## config.mk

```make
export PLATFORM = asap7
export DESIGN_NAME = div32
export DESIGN_NICKNAME = d
export VERILOG_FILES = /design/src/rtl/div32.sv
export SDC_FILE = /design/constraint.sdc
export NUM_CORES = 1
export LEC_CHECK = 0
export ABC_CLOCK_PERIOD_IN_PS = 360
export BUFFER_PORTS_ARGS = -buffer_cell BUFx2_ASAP7_75t_R
export CORE_MARGIN = 1
export CORE_UTILIZATION = 40
export CORNER = BC
export DETAILED_ROUTE_END_ITERATION = 7
export PLACE_DENSITY = 0.66
export RECOVER_POWER = 25
export SLEW_MARGIN = 20
export SYNTH_ARGS = -nofsm -noshare
export SYNTH_HDL_FRONTEND = slang
export SYNTH_SLANG_ARGS = --single-unit
```

## constraint.sdc

```tcl
# times in ps, capacitances in fF
create_clock -name clk -period 360 [get_ports clk]
set_input_delay 36 -clock clk [delete_from_list [all_inputs] [get_ports clk]]
set_output_delay 36 -clock clk [all_outputs]
set_load 10 [all_outputs]
```

## src/rtl/div32.sv

```systemverilog
// 32-bit unsigned restoring divider: one quotient bit per clock, MSB first.
// A zero divisor completes on the start edge with an all-ones quotient and the dividend as remainder.
module div32 (
    input  logic        clk,
    input  logic        rst,
    input  logic [31:0] dividend,
    input  logic [31:0] divisor,
    input  logic        start,
    output logic [31:0] quotient,
    output logic [31:0] remainder,
    output logic        finish,
    output logic        busy,
    output logic        div_zero,
    output logic [1:0]  dbg_state
);

    typedef enum logic [1:0] {
        S_IDLE = 2'd0,
        S_BUSY = 2'd1,
        S_DONE = 2'd2
    } state_t;

    state_t      state_q;
    logic [32:0] prem_q;
    logic [31:0] shreg_q;
    logic [31:0] dvs_q;
    logic [5:0]  cnt_q;
    logic [31:0] quot_q;
    logic [31:0] rem_q;
    logic        fin_q;
    logic        busy_q;
    logic        dz_q;

    logic [33:0] shifted;
    logic [33:0] trial;
    logic        qbit;
    logic [32:0] prem_d;
    logic [31:0] shreg_d;

    // The trial difference goes negative exactly when its top bit is set.
    always_comb begin
        shifted = {prem_q, shreg_q[31]};
        trial   = shifted - {2'b00, dvs_q};
        qbit    = ~trial[33];
        prem_d  = qbit ? trial[32:0] : shifted[32:0];
        shreg_d = {shreg_q[30:0], qbit};
    end

    always_ff @(posedge clk or negedge rst) begin
        if (!rst) begin
            state_q <= S_IDLE;
            prem_q  <= 33'd0;
            shreg_q <= 32'd0;
            dvs_q   <= 32'd0;
            cnt_q   <= 6'd0;
            quot_q  <= 32'd0;
            rem_q   <= 32'd0;
            fin_q   <= 1'b0;
            busy_q  <= 1'b0;
            dz_q    <= 1'b0;
        end else if (start) begin
            prem_q  <= 33'd0;
            cnt_q   <= 6'd0;
            shreg_q <= dividend;
            dvs_q   <= divisor;
            if (divisor == 32'd0) begin
                state_q <= S_DONE;
                quot_q  <= 32'hFFFF_FFFF;
                rem_q   <= dividend;
                fin_q   <= 1'b1;
                busy_q  <= 1'b0;
                dz_q    <= 1'b1;
            end else begin
                state_q <= S_BUSY;
                fin_q   <= 1'b0;
                busy_q  <= 1'b1;
                dz_q    <= 1'b0;
            end
        end else if (state_q == S_BUSY) begin
            prem_q  <= prem_d;
            shreg_q <= shreg_d;
            cnt_q   <= cnt_q + 6'd1;
            // Results stay frozen until the 32nd step lands.
            if (cnt_q == 6'd31) begin
                state_q <= S_DONE;
                quot_q  <= shreg_d;
                rem_q   <= prem_d[31:0];
                fin_q   <= 1'b1;
                busy_q  <= 1'b0;
            end
        end
    end

    assign quotient  = quot_q;
    assign remainder = rem_q;
    assign finish    = fin_q;
    assign busy      = busy_q;
    assign div_zero  = dz_q;
    assign dbg_state = state_q;

endmodule

```

Word-level counts from Yosys, hierarchy flattened
Index checks and enable logic that the tools add are counted.
{"block": "classes", "add_sub_neg": 2, "shifts": 0, "n_div": 0, "bitwise": 1, "n_mux": 27, "eq_ne": 3, "reduce_logical": 5, "magnitude_cmp": 0, "multipliers": 0}
{"op": "$mux 32", "n": 10}
{"op": "$mux 33", "n": 3}
{"op": "$sub 34x32->34", "n": 1}
{"op": "$logic_not 32->1", "n": 1}
{"op": "$mux 6", "n": 2}
{"op": "$mux 1", "n": 8}
{"op": "$mux 2", "n": 4}
{"op": "$add 6x1->6 const B", "n": 1}
{"op": "$eq 6x5->1 const B", "n": 1}
{"op": "$reduce_bool 2->1", "n": 2}
{"op": "$reduce_and 3->1", "n": 1}
{"op": "$eq 2x1->1 const B", "n": 1}
{"op": "$ne 2x1->1 const B", "n": 1}
{"op": "$reduce_and 2->1", "n": 1}
{"op": "$not 1->1", "n": 1}
{"block": "word_totals", "latch_bits": 0, "mem_bits_rw": 0, "rom_bits": 0, "inputBits": 67, "output_inout_bits": 69, "elab_cells": 48, "regBits": 172, "memories": 0}

Logic depth before layout (Yosys ltp)
Gate-level depths: netlist (run 1).
{"block": "logic_depth", "word_depth": 5, "depth_mapped": 16, "ltp_nobuf": 13}

Least setup slack after synthesis (run 1)
No wires, ideal clock.
{"block": "synth_path", "path_type": "flip-flop to flip-flop", "from": "register dvs_q[0]", "to": "register rem_q[5], in the netlist remainder[5]", "slack_ps": 8.5, "setup_ps": 14.8, "period_less_slack_ps": 351.5, "stages_incl_launch_ff": 16, "arrival_ps": 336.7, "cell_sequence": "DFFASRHQNx1 INVx1 AND2x2 FAx1 OR2x2 AO221x1 AND3x1 OA31x2 OA211x2 OR4x1 BUFx6f NAND3x2 BUFx6f AND4x1 AO211x2 OA21x2"}
{"block": "synth_between", "elab_chain_cells": 5}
{"item": "start, declared", "line_no": "26", "text": "logic [31:0] dvs_q;"}
{"item": "start signal, assigned", "line_no": "65", "text": "dvs_q <= divisor;"}
{"item": "$sub 34x32->34", "line_no": "43", "text": "trial = shifted - {2'b00, dvs_q};"}
{"item": "$mux 33", "line_no": "45", "text": "prem_d = qbit ? trial[32:0] : shifted[32:0];"}
{"item": "$mux 32", "line_no": "84", "text": "if (cnt_q == 6'd31) begin"}
{"item": "$mux 32", "line_no": "79", "text": "end else if (state_q == S_BUSY) begin"}
{"item": "$mux 32", "line_no": "61", "text": "end else if (start) begin"}
{"item": "end signal, assigned", "line_no": "69", "text": "rem_q <= dividend;"}
{"item": "end signal, assigned", "line_no": "87", "text": "rem_q <= prem_d[31:0];"}
{"item": "end, declared", "line_no": "29", "text": "logic [31:0] rem_q;"}
No other way between the ends. The select of a mux whose other input is x is not followed.
A chain may end at the register's enable or synchronous reset.

Worst setup path in the final report (run 1)
{"block": "layout_path", "from": "register dvs_q[0]", "to": "register rem_q[21], in the netlist remainder[21]"}
Same word-level chain as after synthesis.

==> results.yml, run 1 <==
power:
  swShare: 0.4287
  ir_worst_vdd_v: 0.005729
  switching_power_uw: 1776
  leakage_uw: 0.1097
  clkPwrFrac: 0.154
  pwr-share-seq: 0.239
  power_frac_comb: 0.607
  internal_power_uw: 2367
  power_density_nw_per_um2: 20700
floorplan:
  start_util: 0.4042
  die_h_um: 22.38
  core_area_um2: 411.2
  io-pin-count: 136
  dieArea_um2: 501.0
  rows: 75
  die_width_um: 22.38
worst_setup_path:
  worstSetupStartpointType: "flip-flop"
  rr_startpoint: "dvs_q[0]$_DFFE_PN0P_"
  worst-path-max-fanout: 21
  crit_buf_inv: 2
  critical_path_class: "reg -> reg"
  crit_path_end_kind: "flip-flop"
  ff2ff_setup_slack_ps: 4
  critPathMaxStageDelay_ps: 44
  r2r_cells: 14
  slowest_stage: "DFFASRHQNx1"
  cp.required_ps: 410
  r2r_end: "remainder[21]$_DFFE_PN0P_"
  path_cells: "INVx1 > AND2x2 > FAx1 > OR2x2 > AO221x1 > AND3x1 > OA31x2 > OA211x2 > OR4x2 > NAND3x2 > BUFx6f > AND3x1 > XNOR2x2 > OA211x2"
  worstPathArrival_ps: 405
  cp_top_family: "simple AND/OR/NAND/NOR gates"
hold_path:
  min_from: "dividend[23]"
  hold_path.class: "in -> reg"
  hold-path-endpoint: "remainder[23]$_DFFE_PN0P_"
  holdPathStages: 4
routing:
  routedWlPerCell_um: 2.342
  drc: 0
  drtAntennaViolNets: 0
  viasPerCell: 7.289
  vias: 12840
  drt_iter0_markers: 276
  dr.pass1.iters: 4
  drt-total-wl_um: 4126
yosys:
  yosysWarnings: 1
  synth.distinct_cells: 45
  synthFlopType: "DFFASRHQNx1"
  synth_top_area_cell: "DFFASRHQNx1"
  postSynthAreaPerCell_um2: 0.1396
  syn_area_um2: 166.2
  async_flop_share: 1.000
  synthCells: 1190
  yosys.area.top_type_share: 0.3878
  ys_seq_area_frac: 0.3878
  ys_seq_elements: 170
  synthTopCellsByArea: "DFFASRHQNx1 (39%), AO21x1 (7.0%), XNOR2x2 (6.0%)"
place:
  place_congestion: 0.5956
  port_buffers: 135
  dp_cells: 1617
  dp_hpwl_um: 3193
run_status:
  status: "completed"
clocking:
  cts_setup_buffers: 0
  htreeDepth: 4
  clkSinkCount: 170
  cts_tree: "done"
  cts_root_buffer: "BUFx4"
  cts_made_buffers: 17
  clk_latency_ps: 65
  clk_pin_slew_worst_paths_ps: 14
  clock_path_buffers: 2
timing:
  min_period_ps: 355.7
  fmax_mhz: 2811
  skew_ps: 4.907
  worstMarginPinSlew_ps: 222.6
  hold_viol: 0
  rsz0062_at_grt: "yes"
  setup_viol: 0
  slew-limit-headroom: 0.3045
  setup_tns_ps: 0
  final.period_utilization: 0.9881
  slew_violations: 0
global_route:
  grt.overflow.total: 0
  grt_max_degree: 63
  first_global_vias: 11500
  track_usage: 0.09799
  grt_pass1_wl_um: 6296
cells_and_area:
  diodes: 0
  fin_cells: 1762
  final_layout_size_suffix_gt1_frac: 0.4132
  layout.nets: 1667
  synthToLayoutAreaGrowth_pct: 20.45
  fillers: 2157
flow_run:
  max_cap_violations: 0
-- cell usage in the layout, fill, tap and decap left out, drive strengths merged, types with 4 or more instances in the layout --
cell type / count
NAND2: 81
NOR3: 5
AO21: 133
NOR2: 32
AOI211: 8
MAJ: 11
XOR2: 9
AO22: 9
AND4: 5
AO32: 5
OAI21: 19
TIEHI: 170
OA21: 32
OA211: 69
AND3: 38
OR3: 35
OA22: 9
INV: 151
OR2: 23
AO31: 9
DFFASRHQN: 170
XNOR2: 64
BUF: 316
AND2: 92
AO221: 14
OAI22: 5
AOI22: 43
OA31: 8
OR4: 8
AOI21: 19
OR5: 4
-- worst min-delay path, stage by stage --
cell and delay (ps):
BUFx2 11, BUFx2 14, AOI21x1 9, AOI22x1 9
-- cell usage after synthesis, types with 11 or more instances --
cell         number
OA211x2          69
XNOR2x2          62
OA21x2           32
AND2x2           92
AND3x1           38
OR3x1            35
NAND2x1          80
AO21x1          133
OR2x2            23
NOR2x1           32
DFFASRHQNx1     170
MAJx2            11
AOI22x1          43
OAI21x1          19
AO221x1          14
INVx1           142
BUFx2            58
AOI21x1          19
-- area by class of cell --
type | instances | area (µm²) | area share
clock buffer | 20 | 3.849 | 0.01923
clock inverter | 12 | 1.895 | 0.009469
inverter | 142 | 6.226 | 0.03110
multi-input combinational | 802 | 89.51 | 0.4472
sequential | 170 | 64.44 | 0.3219
tap | 150 | 4.374 | 0.02185
tie | 170 | 7.436 | 0.03715
timing repair buffer | 296 | 22.44 | 0.1121
-- sequential cells by signal (all words and copies together) (netlist names) --
| name | flops |
|---|---|
| dbg_state | 2 |
| remainder | 32 |
| quotient | 32 |
| dvs_q | 32 |
| shreg_q | 32 |
| div_zero | 1 |
| prem_q | 33 |
| cnt_q | 6 |
-- worst max-delay path by stage --
stage	slack, ps	end	cells past startpoint	startpoint
after floorplan	8	remainder[5]$_DFFE_PN0P_	15	dvs_q[0]$_DFFE_PN0P_
after global placement	8	remainder[21]$_DFFE_PN0P_	14	dvs_q[0]$_DFFE_PN0P_
after detailed placement	6	remainder[31]$_DFFE_PN0P_	14	dvs_q[0]$_DFFE_PN0P_
after CTS	1	remainder[31]$_DFFE_PN0P_	14	dvs_q[0]$_DFFE_PN0P_
after global routing	-4	remainder[21]$_DFFE_PN0P_	14	dvs_q[0]$_DFFE_PN0P_
final	4	remainder[21]$_DFFE_PN0P_	14	dvs_q[0]$_DFFE_PN0P_
-- what timing repair did --
item                                   in CTS  in global routing
setup endpoints to repair                   0                 41
resized for setup                           0                  3
hold buffers                              112                  0
endpoints found under the hold margin     104                  0
-- per-layer routing --
layer	share of wire	GRT usage	vias to the layer above	wire length, µm
M1	-	-	4744	-
M2	0.43	0.2575	7239	1762
M3	0.47	0.1864	780	1923
M4	0.090	0.02049	80	370
M5	0.017	0.01608	0	70
M6	0	0	0	0
M7	0	0	-	0
-- through the flow --
step	total power, µW	hold WS (ps)	cell area, µm²	worst slack [ps]	util
after detailed placement	3462	38.61	186.2	6.207	0.4528
after CTS	4119	0.3205	200.1	1.203	0.4866
after global routing	4257	0.7073	200.2	-3.772	0.4868
after floorplan	3150	19.10	173.6	8.487	-
after global placement	3445	38.26	186.2	8.323	0.4528
final	4143	3.490	200.2	4.273	0.4868
-- power groups by stage --
stage | registers (µW) | logic [µW] | clock network (µW)
after floorplan | 946 | 2200 | 0
after global placement | 1000 | 2440 | 0
after detailed placement | 999 | 2460 | 0
after CTS | 987 | 2490 | 640
after global routing | 999 | 2600 | 662
final | 991 | 2520 | 637
-- cell families (layout without fill, tap and decap cells) --
logic type,Yosys count,in the layout,synth area share
xor+xnor,73,73,0.07063
simple gates,326,326,0.1781
flops,170,170,0.3878
other cells,1,170,0.0002632
fa+ha+maj,12,12,0.009914
compound gates,390,391,0.2780
buf+inv,218,470,0.07528
No activity file was read; power rests on OpenSTA's default activity.
==> run 2: changes to the inputs <==
Settings changed: ABC_CLOCK_PERIOD_IN_PS 360 to 295.
Clock period 360 ps to 295 ps, I/O delays scaled along.
==> run 2 against run 1 <==
Net effect: the flow now finishes with violations (negative setup slack); non-clock buffer count grew 182; sequential cell count stayed put; sequential share of layout area decreased by 2.4 points; final area is 7.9% higher; global-route usage rose by 0.27 points; total power rose by 32%; sequential power grew 17%; maximum frequency is 3.0% higher; via count up 5.6%; utilization rose by 3.9 points; largest cell class unchanged; first-iteration DRC count is 2.9% higher.
==> results.yml, run 2 (synthesized netlist as in run 1, its figures left out) <==
run_status:
  status: "finished with violations"
  violations: "negative setup slack"
worst_setup_path:
  crit_path_end_kind: "flip-flop"
  path_cells: "INVx2 > AND2x4 > FAx1 > AND2x2 > AO221x1 > AND3x2 > OA31x2 > OA211x2 > OR4x2 > BUFx6f > BUFx6f > AO31x2 > XNOR2x2 > NAND2x1 > OA211x2"
  slowest_stage: "DFFASRHQNx1"
  ff2ff_setup_slack_ps: -51
  rr_startpoint: "dvs_q[0]$_DFFE_PN0P_"
  critical_path_class: "reg -> reg"
  worstPathArrival_ps: 395
  worstSetupStartpointType: "flip-flop"
  crit_end: "remainder[6]$_DFFE_PN0P_"
  worst-path-max-fanout: 4
  r2r_cells: 15
  worstSetupStartpoint: "dvs_q[0]$_DFFE_PN0P_"
  r2r_end: "remainder[6]$_DFFE_PN0P_"
  critPathMaxStageDelay_ps: 46
  cp.required_ps: 344
power:
  power_density_nw_per_um2: 25240
  leakage_uw: 0.1243
  fin_total_pwr_uw: 5452
  ir_worst_vdd_v: 0.007617
routing:
  dr.pass1.iters: 4
  drc: 0
  vias: 13570
  viasPerCell: 6.986
  drtAntennaViolNets: 0
  drt-total-wl_um: 4243
  drt_iter0_markers: 284
  routedWlPerCell_um: 2.185
clocking:
  cts_root_buffer: "BUFx4"
  cts_tree: "done"
  clk_latency_ps: 65
  cts_made_buffers: 17
  clk_pin_slew_worst_paths_ps: 14
  clkSinkCount: 170
  htreeDepth: 4
  clock_path_buffers: 2
cells_and_area:
  largest-register: "prem_q"
  final_common_cell: "BUFx2"
  synthToLayoutAreaGrowth_pct: 29.99
  multiInputGateArea_um2: 89.46
  diodes: 0
  largest_reg_flops: 33
  final_layout_size_suffix_gt1_frac: 0.4743
  regArea_um2: 64.44
  layout.nets: 1848
  postLayoutCellArea_um2: 216.0
  mostFrequentLayoutCells: "BUFx2 (297), DFFASRHQNx1 (170), TIEHIx1 (170), BUFx3 (163), INVx1 (139)"
  fillers: 2141
global_route:
  grt_max_degree: 110
  first_global_vias: 12100
  grt.overflow.total: 0
  grt_pass1_wl_um: 6492
  track_usage: 0.1007
flow_run:
  max_cap_violations: 0
timing:
  skew_ps: 5.407
  rsz0062_at_grt: "yes"
  worstMarginPinSlew_ps: 259.8
  fmax_mhz: 2894
  hold_viol: 0
  final.period_utilization: 1.171
  min_period_ps: 345.5
  setup_slack_ps: -50.53
  slew-limit-headroom: 0.1880
  setup_viol: 66
  slew_violations: 0
hold_path:
  hold_path.class: "in -> reg"
place:
  dpl_cell_area_um2: 198.1
  place_congestion: 0.5994
  port_buffers: 135
  dp_hpwl_um: 3298
floorplan:
  die_width_um: 22.38
  core_area_um2: 411.2
  io-pin-count: 136
  die_h_um: 22.38
  start_util: 0.4042
  rows: 75
  dieArea_um2: 501.0
==> run 2: worst min-delay path by stage <==
stage | from | endpoint | slack [ps] | cells past startpoint
final | divisor[31] | dvs_q[31]$_DFFE_PN0P_ | 2 | 4
after global routing | dividend[16] | shreg_q[16]$_DFFE_PN0P_ | 0.4 | 4
after CTS | dividend[3] | shreg_q[3]$_DFFE_PN0P_ | 0.1 | 4
after detailed placement | quotient[22]$_DFFE_PN0P_ | quotient[22]$_DFFE_PN0P_ | 39 | 1
after global placement | quotient[16]$_DFFE_PN0P_ | quotient[16]$_DFFE_PN0P_ | 38 | 1
after floorplan | rst | cnt_q[0]$_DFFE_PN0P_ | 13 | 0
==> run 2: final cells by class <==
type	count	share of cell area
Clock inverter	11	0.006749
Tie cell	170	0.03442
Clock buffer	20	0.01735
Tap cell	150	0.02025
Inverter	142	0.02902
Multi-Input combinational cell	801	0.4141
Timing Repair Buffer	478	0.1797
Sequential cell	170	0.2983
==> run 2: metal layers <==
metal | global-route usage | vias to the layer above | wire [µm]
M2 | 0.2597 | 7509 | 1754
M5 | 0.01488 | 2 | 53
M3 | 0.1971 | 870 | 2017
M4 | 0.02072 | 83 | 418
M7 | 0 | - | 0
M1 | - | 5103 | -
M6 | 0 | 0 | 0
==> run 2: through the flow <==
step / instances / util / TNS, ps / hold slack [ps] / setup WS (ps)
final: 1942 / 0.5254 / -2791 / 2.428 / -50.53
after global routing: 1942 / 0.5254 / -3460 / 0.3795 / -60.59
after global placement: 1746 / 0.4819 / -2644 / 38.28 / -48.51
after CTS: 1919 / 0.5204 / -2775 / 0.1321 / -50.38
after floorplan: 1359 / - / -2543 / 12.60 / -48.06
after detailed placement: 1746 / 0.4819 / -2847 / 38.56 / -51.93
==> run 2: repair_timing <==
item,CTS,global route
setup endpoints to repair,66,85
hold endpoints to repair,135,20
setup buffers,1,5
gates resized for setup,6,3
pin swaps,10,11
hold buffers,141,17
==> run 2: power breakdown <==
part           switching, µW  total [µW]  internal [µW]  leakage, µW
sequential               171        1160            992       0.0201
clock                    364         741            377      0.00433
combinational           1700        3550           1850       0.0998
total                   2230        5450           3220        0.124
==> run 2: worst max-delay path: cells and delay by family (launching register included) <==
| kind | cells | cell delay, ps |
|---|---|---|
| buf+inv | 3 | 41 |
| fa+ha+maj | 1 | 18 |
| simple gates | 5 | 101 |
| xor+xnor | 1 | 20 |
| flops | 1 | 46 |
| compound gates | 5 | 102 |
==> run 3: changes to the inputs <==
Settings changed: SKIP_LAST_GASP from default to 1.
==> run 3 against run 2 <==
Net effect: die area did not move; largest cell class unchanged; maximum frequency down 0.29%; the flow still finishes with violations (negative setup slack); via count grew 0.37%; sequential cell count is the same.
==> results.yml, run 3 (synthesized netlist as in run 1, its figures left out) <==
routing:
  wirelength_m2_um: 1762
  drt_iter0_markers: 273
  drtAntennaViolNets: 0
  vias: 13620
  dr.pass1.iters: 4
  drt-total-wl_um: 4249
  wl_m4_um: 415
  drc: 0
  highest_layer: "M5"
  viasPerCell: 7.012
  routedWlPerCell_um: 2.188
  route.m3.wl_um: 2017
hold_path:
  hold_path.class: "in -> reg"
place:
  dp_cells: 1746
  place_congestion: 0.5994
  dp_hpwl_um: 3298
  post-place-ws_ps: -51.93
  port_buffers: 135
cells_and_area:
  diodes: 0
  final_layout_size_suffix_gt1_frac: 0.4743
  synthToLayoutAreaGrowth_pct: 30.00
  largest-register: "prem_q"
  largest_reg_flops: 33
  fillers: 2143
  fin_cells: 1942
  mostFrequentLayoutCells: "BUFx2 (297), DFFASRHQNx1 (170), TIEHIx1 (170), BUFx3 (163), INVx1 (139)"
  final_common_cell: "BUFx2"
  layout.nets: 1848
floorplan:
  dieArea_um2: 501.0
  start_util: 0.4042
  rows: 75
  core_area_um2: 411.2
  io-pin-count: 136
  die_h_um: 22.38
  die_width_um: 22.38
clocking:
  clk_pin_slew_worst_paths_ps: 14
  htreeDepth: 4
  clock_path_buffers: 2
  clk_latency_ps: 65
  cts_made_buffers: 17
  cts_tree: "done"
  clkSinkCount: 170
  cts_root_buffer: "BUFx4"
run_status:
  status: "finished with violations"
  violations: "negative setup slack"
timing:
  skew_ps: 5.025
  slew_violations: 0
  fmax_mhz: 2886
  hold_viol: 0
  final.period_utilization: 1.175
  min_period_ps: 346.5
  slew-limit-headroom: 0.1809
  worstMarginPinSlew_ps: 262.1
  setup_viol: 66
  rsz0062_at_grt: "yes"
  setup_slack_ps: -51.54
worst_setup_path:
  cp_top_family: "simple AND/OR/NAND/NOR gates"
  worstPathArrival_ps: 396
  crit_buf_inv: 2
  worst-path-max-fanout: 13
  path_cells: "INVx2 > AND2x4 > FAx1 > AND2x2 > AO221x1 > AND3x2 > OA31x2 > OA211x2 > OR4x2 > NAND3x2 > BUFx6f > AND4x1 > AO211x2 > OA21x2"
  slowest_stage: "DFFASRHQNx1"
  worstSetupStartpointType: "flip-flop"
  crit_path_end_kind: "flip-flop"
  critPathMaxStageDelay_ps: 46
  cp.required_ps: 344
  critical_path_class: "reg -> reg"
power:
  power_density_nw_per_um2: 25270
  leakage_uw: 0.1243
  ir_worst_vdd_v: 0.007632
global_route:
  grt.overflow.total: 0
  track_usage: 0.1007
  first_global_vias: 12100
  grt_max_degree: 110
  grt_pass1_wl_um: 6492
flow_run:
  max_cap_violations: 0
run 3: cell type report:
cell class                 count  area [µm²]  area share
multi-input combinational    801       89.52      0.4144
timing repair buffer         478       38.80      0.1796
clock inverter                11       1.458    0.006749
tie                          170       7.436     0.03442
clock buffer                  20       3.747     0.01734
tap                          150       4.374     0.02025
inverter                     142       6.269     0.02902
sequential                   170       64.44      0.2983
run 3: power by group:
part / leakage (µW) / switching [µW] / internal, µW
Clock: 0.00433 / 365 / 377
Combinational: 0.0999 / 1700 / 1850
Sequential: 0.0201 / 172 / 992
run 3: metal layers:
metal	track usage	vias to the layer above
M1	-	5103
M2	0.2599	7549
M3	0.1970	881
M4	0.02072	84
M5	0.01488	0
M6	0	0
M7	0	-
run 3: path summary, 6_finish.rpt:
check / from / to / slack, ps / cells past startpoint
max: dvs_q[0]$_DFFE_PN0P_ / remainder[5]$_DFFE_PN0P_ / -52 / 14
min: divisor[31] / dvs_q[31]$_DFFE_PN0P_ / 3 / 4
max reg2reg: dvs_q[0]$_DFFE_PN0P_ / remainder[5]$_DFFE_PN0P_ / -52 / 14
min reg2reg: quotient[23]$_DFFE_PN0P_ / quotient[23]$_DFFE_PN0P_ / 38 / 1
max in group asynchronous: rst / dvs_q[29]$_DFFE_PN0P_ / 158 / 6
min in group asynchronous: rst / quotient[9]$_DFFE_PN0P_ / 23 / 4
run 3: what timing repair did:
| item | in CTS | in global routing |
|---|---|---|
| endpoints found under the hold margin | 135 | 20 |
| hold buffers | 141 | 17 |
| setup endpoints to repair | 66 | 85 |
| setup buffers | 1 | 5 |
| resized for setup | 6 | 3 |
| pin swaps | 7 | 7 |
run 3: worst register-to-register path: cells and delay by family (launching register included):
kind | cells | stage delay (ps)
AO/OA/AOI/OAI | 5 | 100
flip-flops | 1 | 46
AND/OR/NAND/NOR | 6 | 139
adder cells (fa/ha/maj) | 1 | 18
buffers and inverters | 2 | 30
run 3: stage by stage:
stage	cell area (µm²)	setup TNS, ps	utilization	total power, µW	hold slack, ps
final	216.0	-2872	0.5255	5459	3.049
after global routing	216.0	-3474	0.5255	5616	0.3795
after CTS	213.9	-2778	0.5204	5418	0.1321
after detailed placement	198.1	-2847	0.4819	4630	38.56
after global placement	198.1	-2644	0.4819	4602	38.28
after floorplan	174.0	-2543	-	3860	12.60
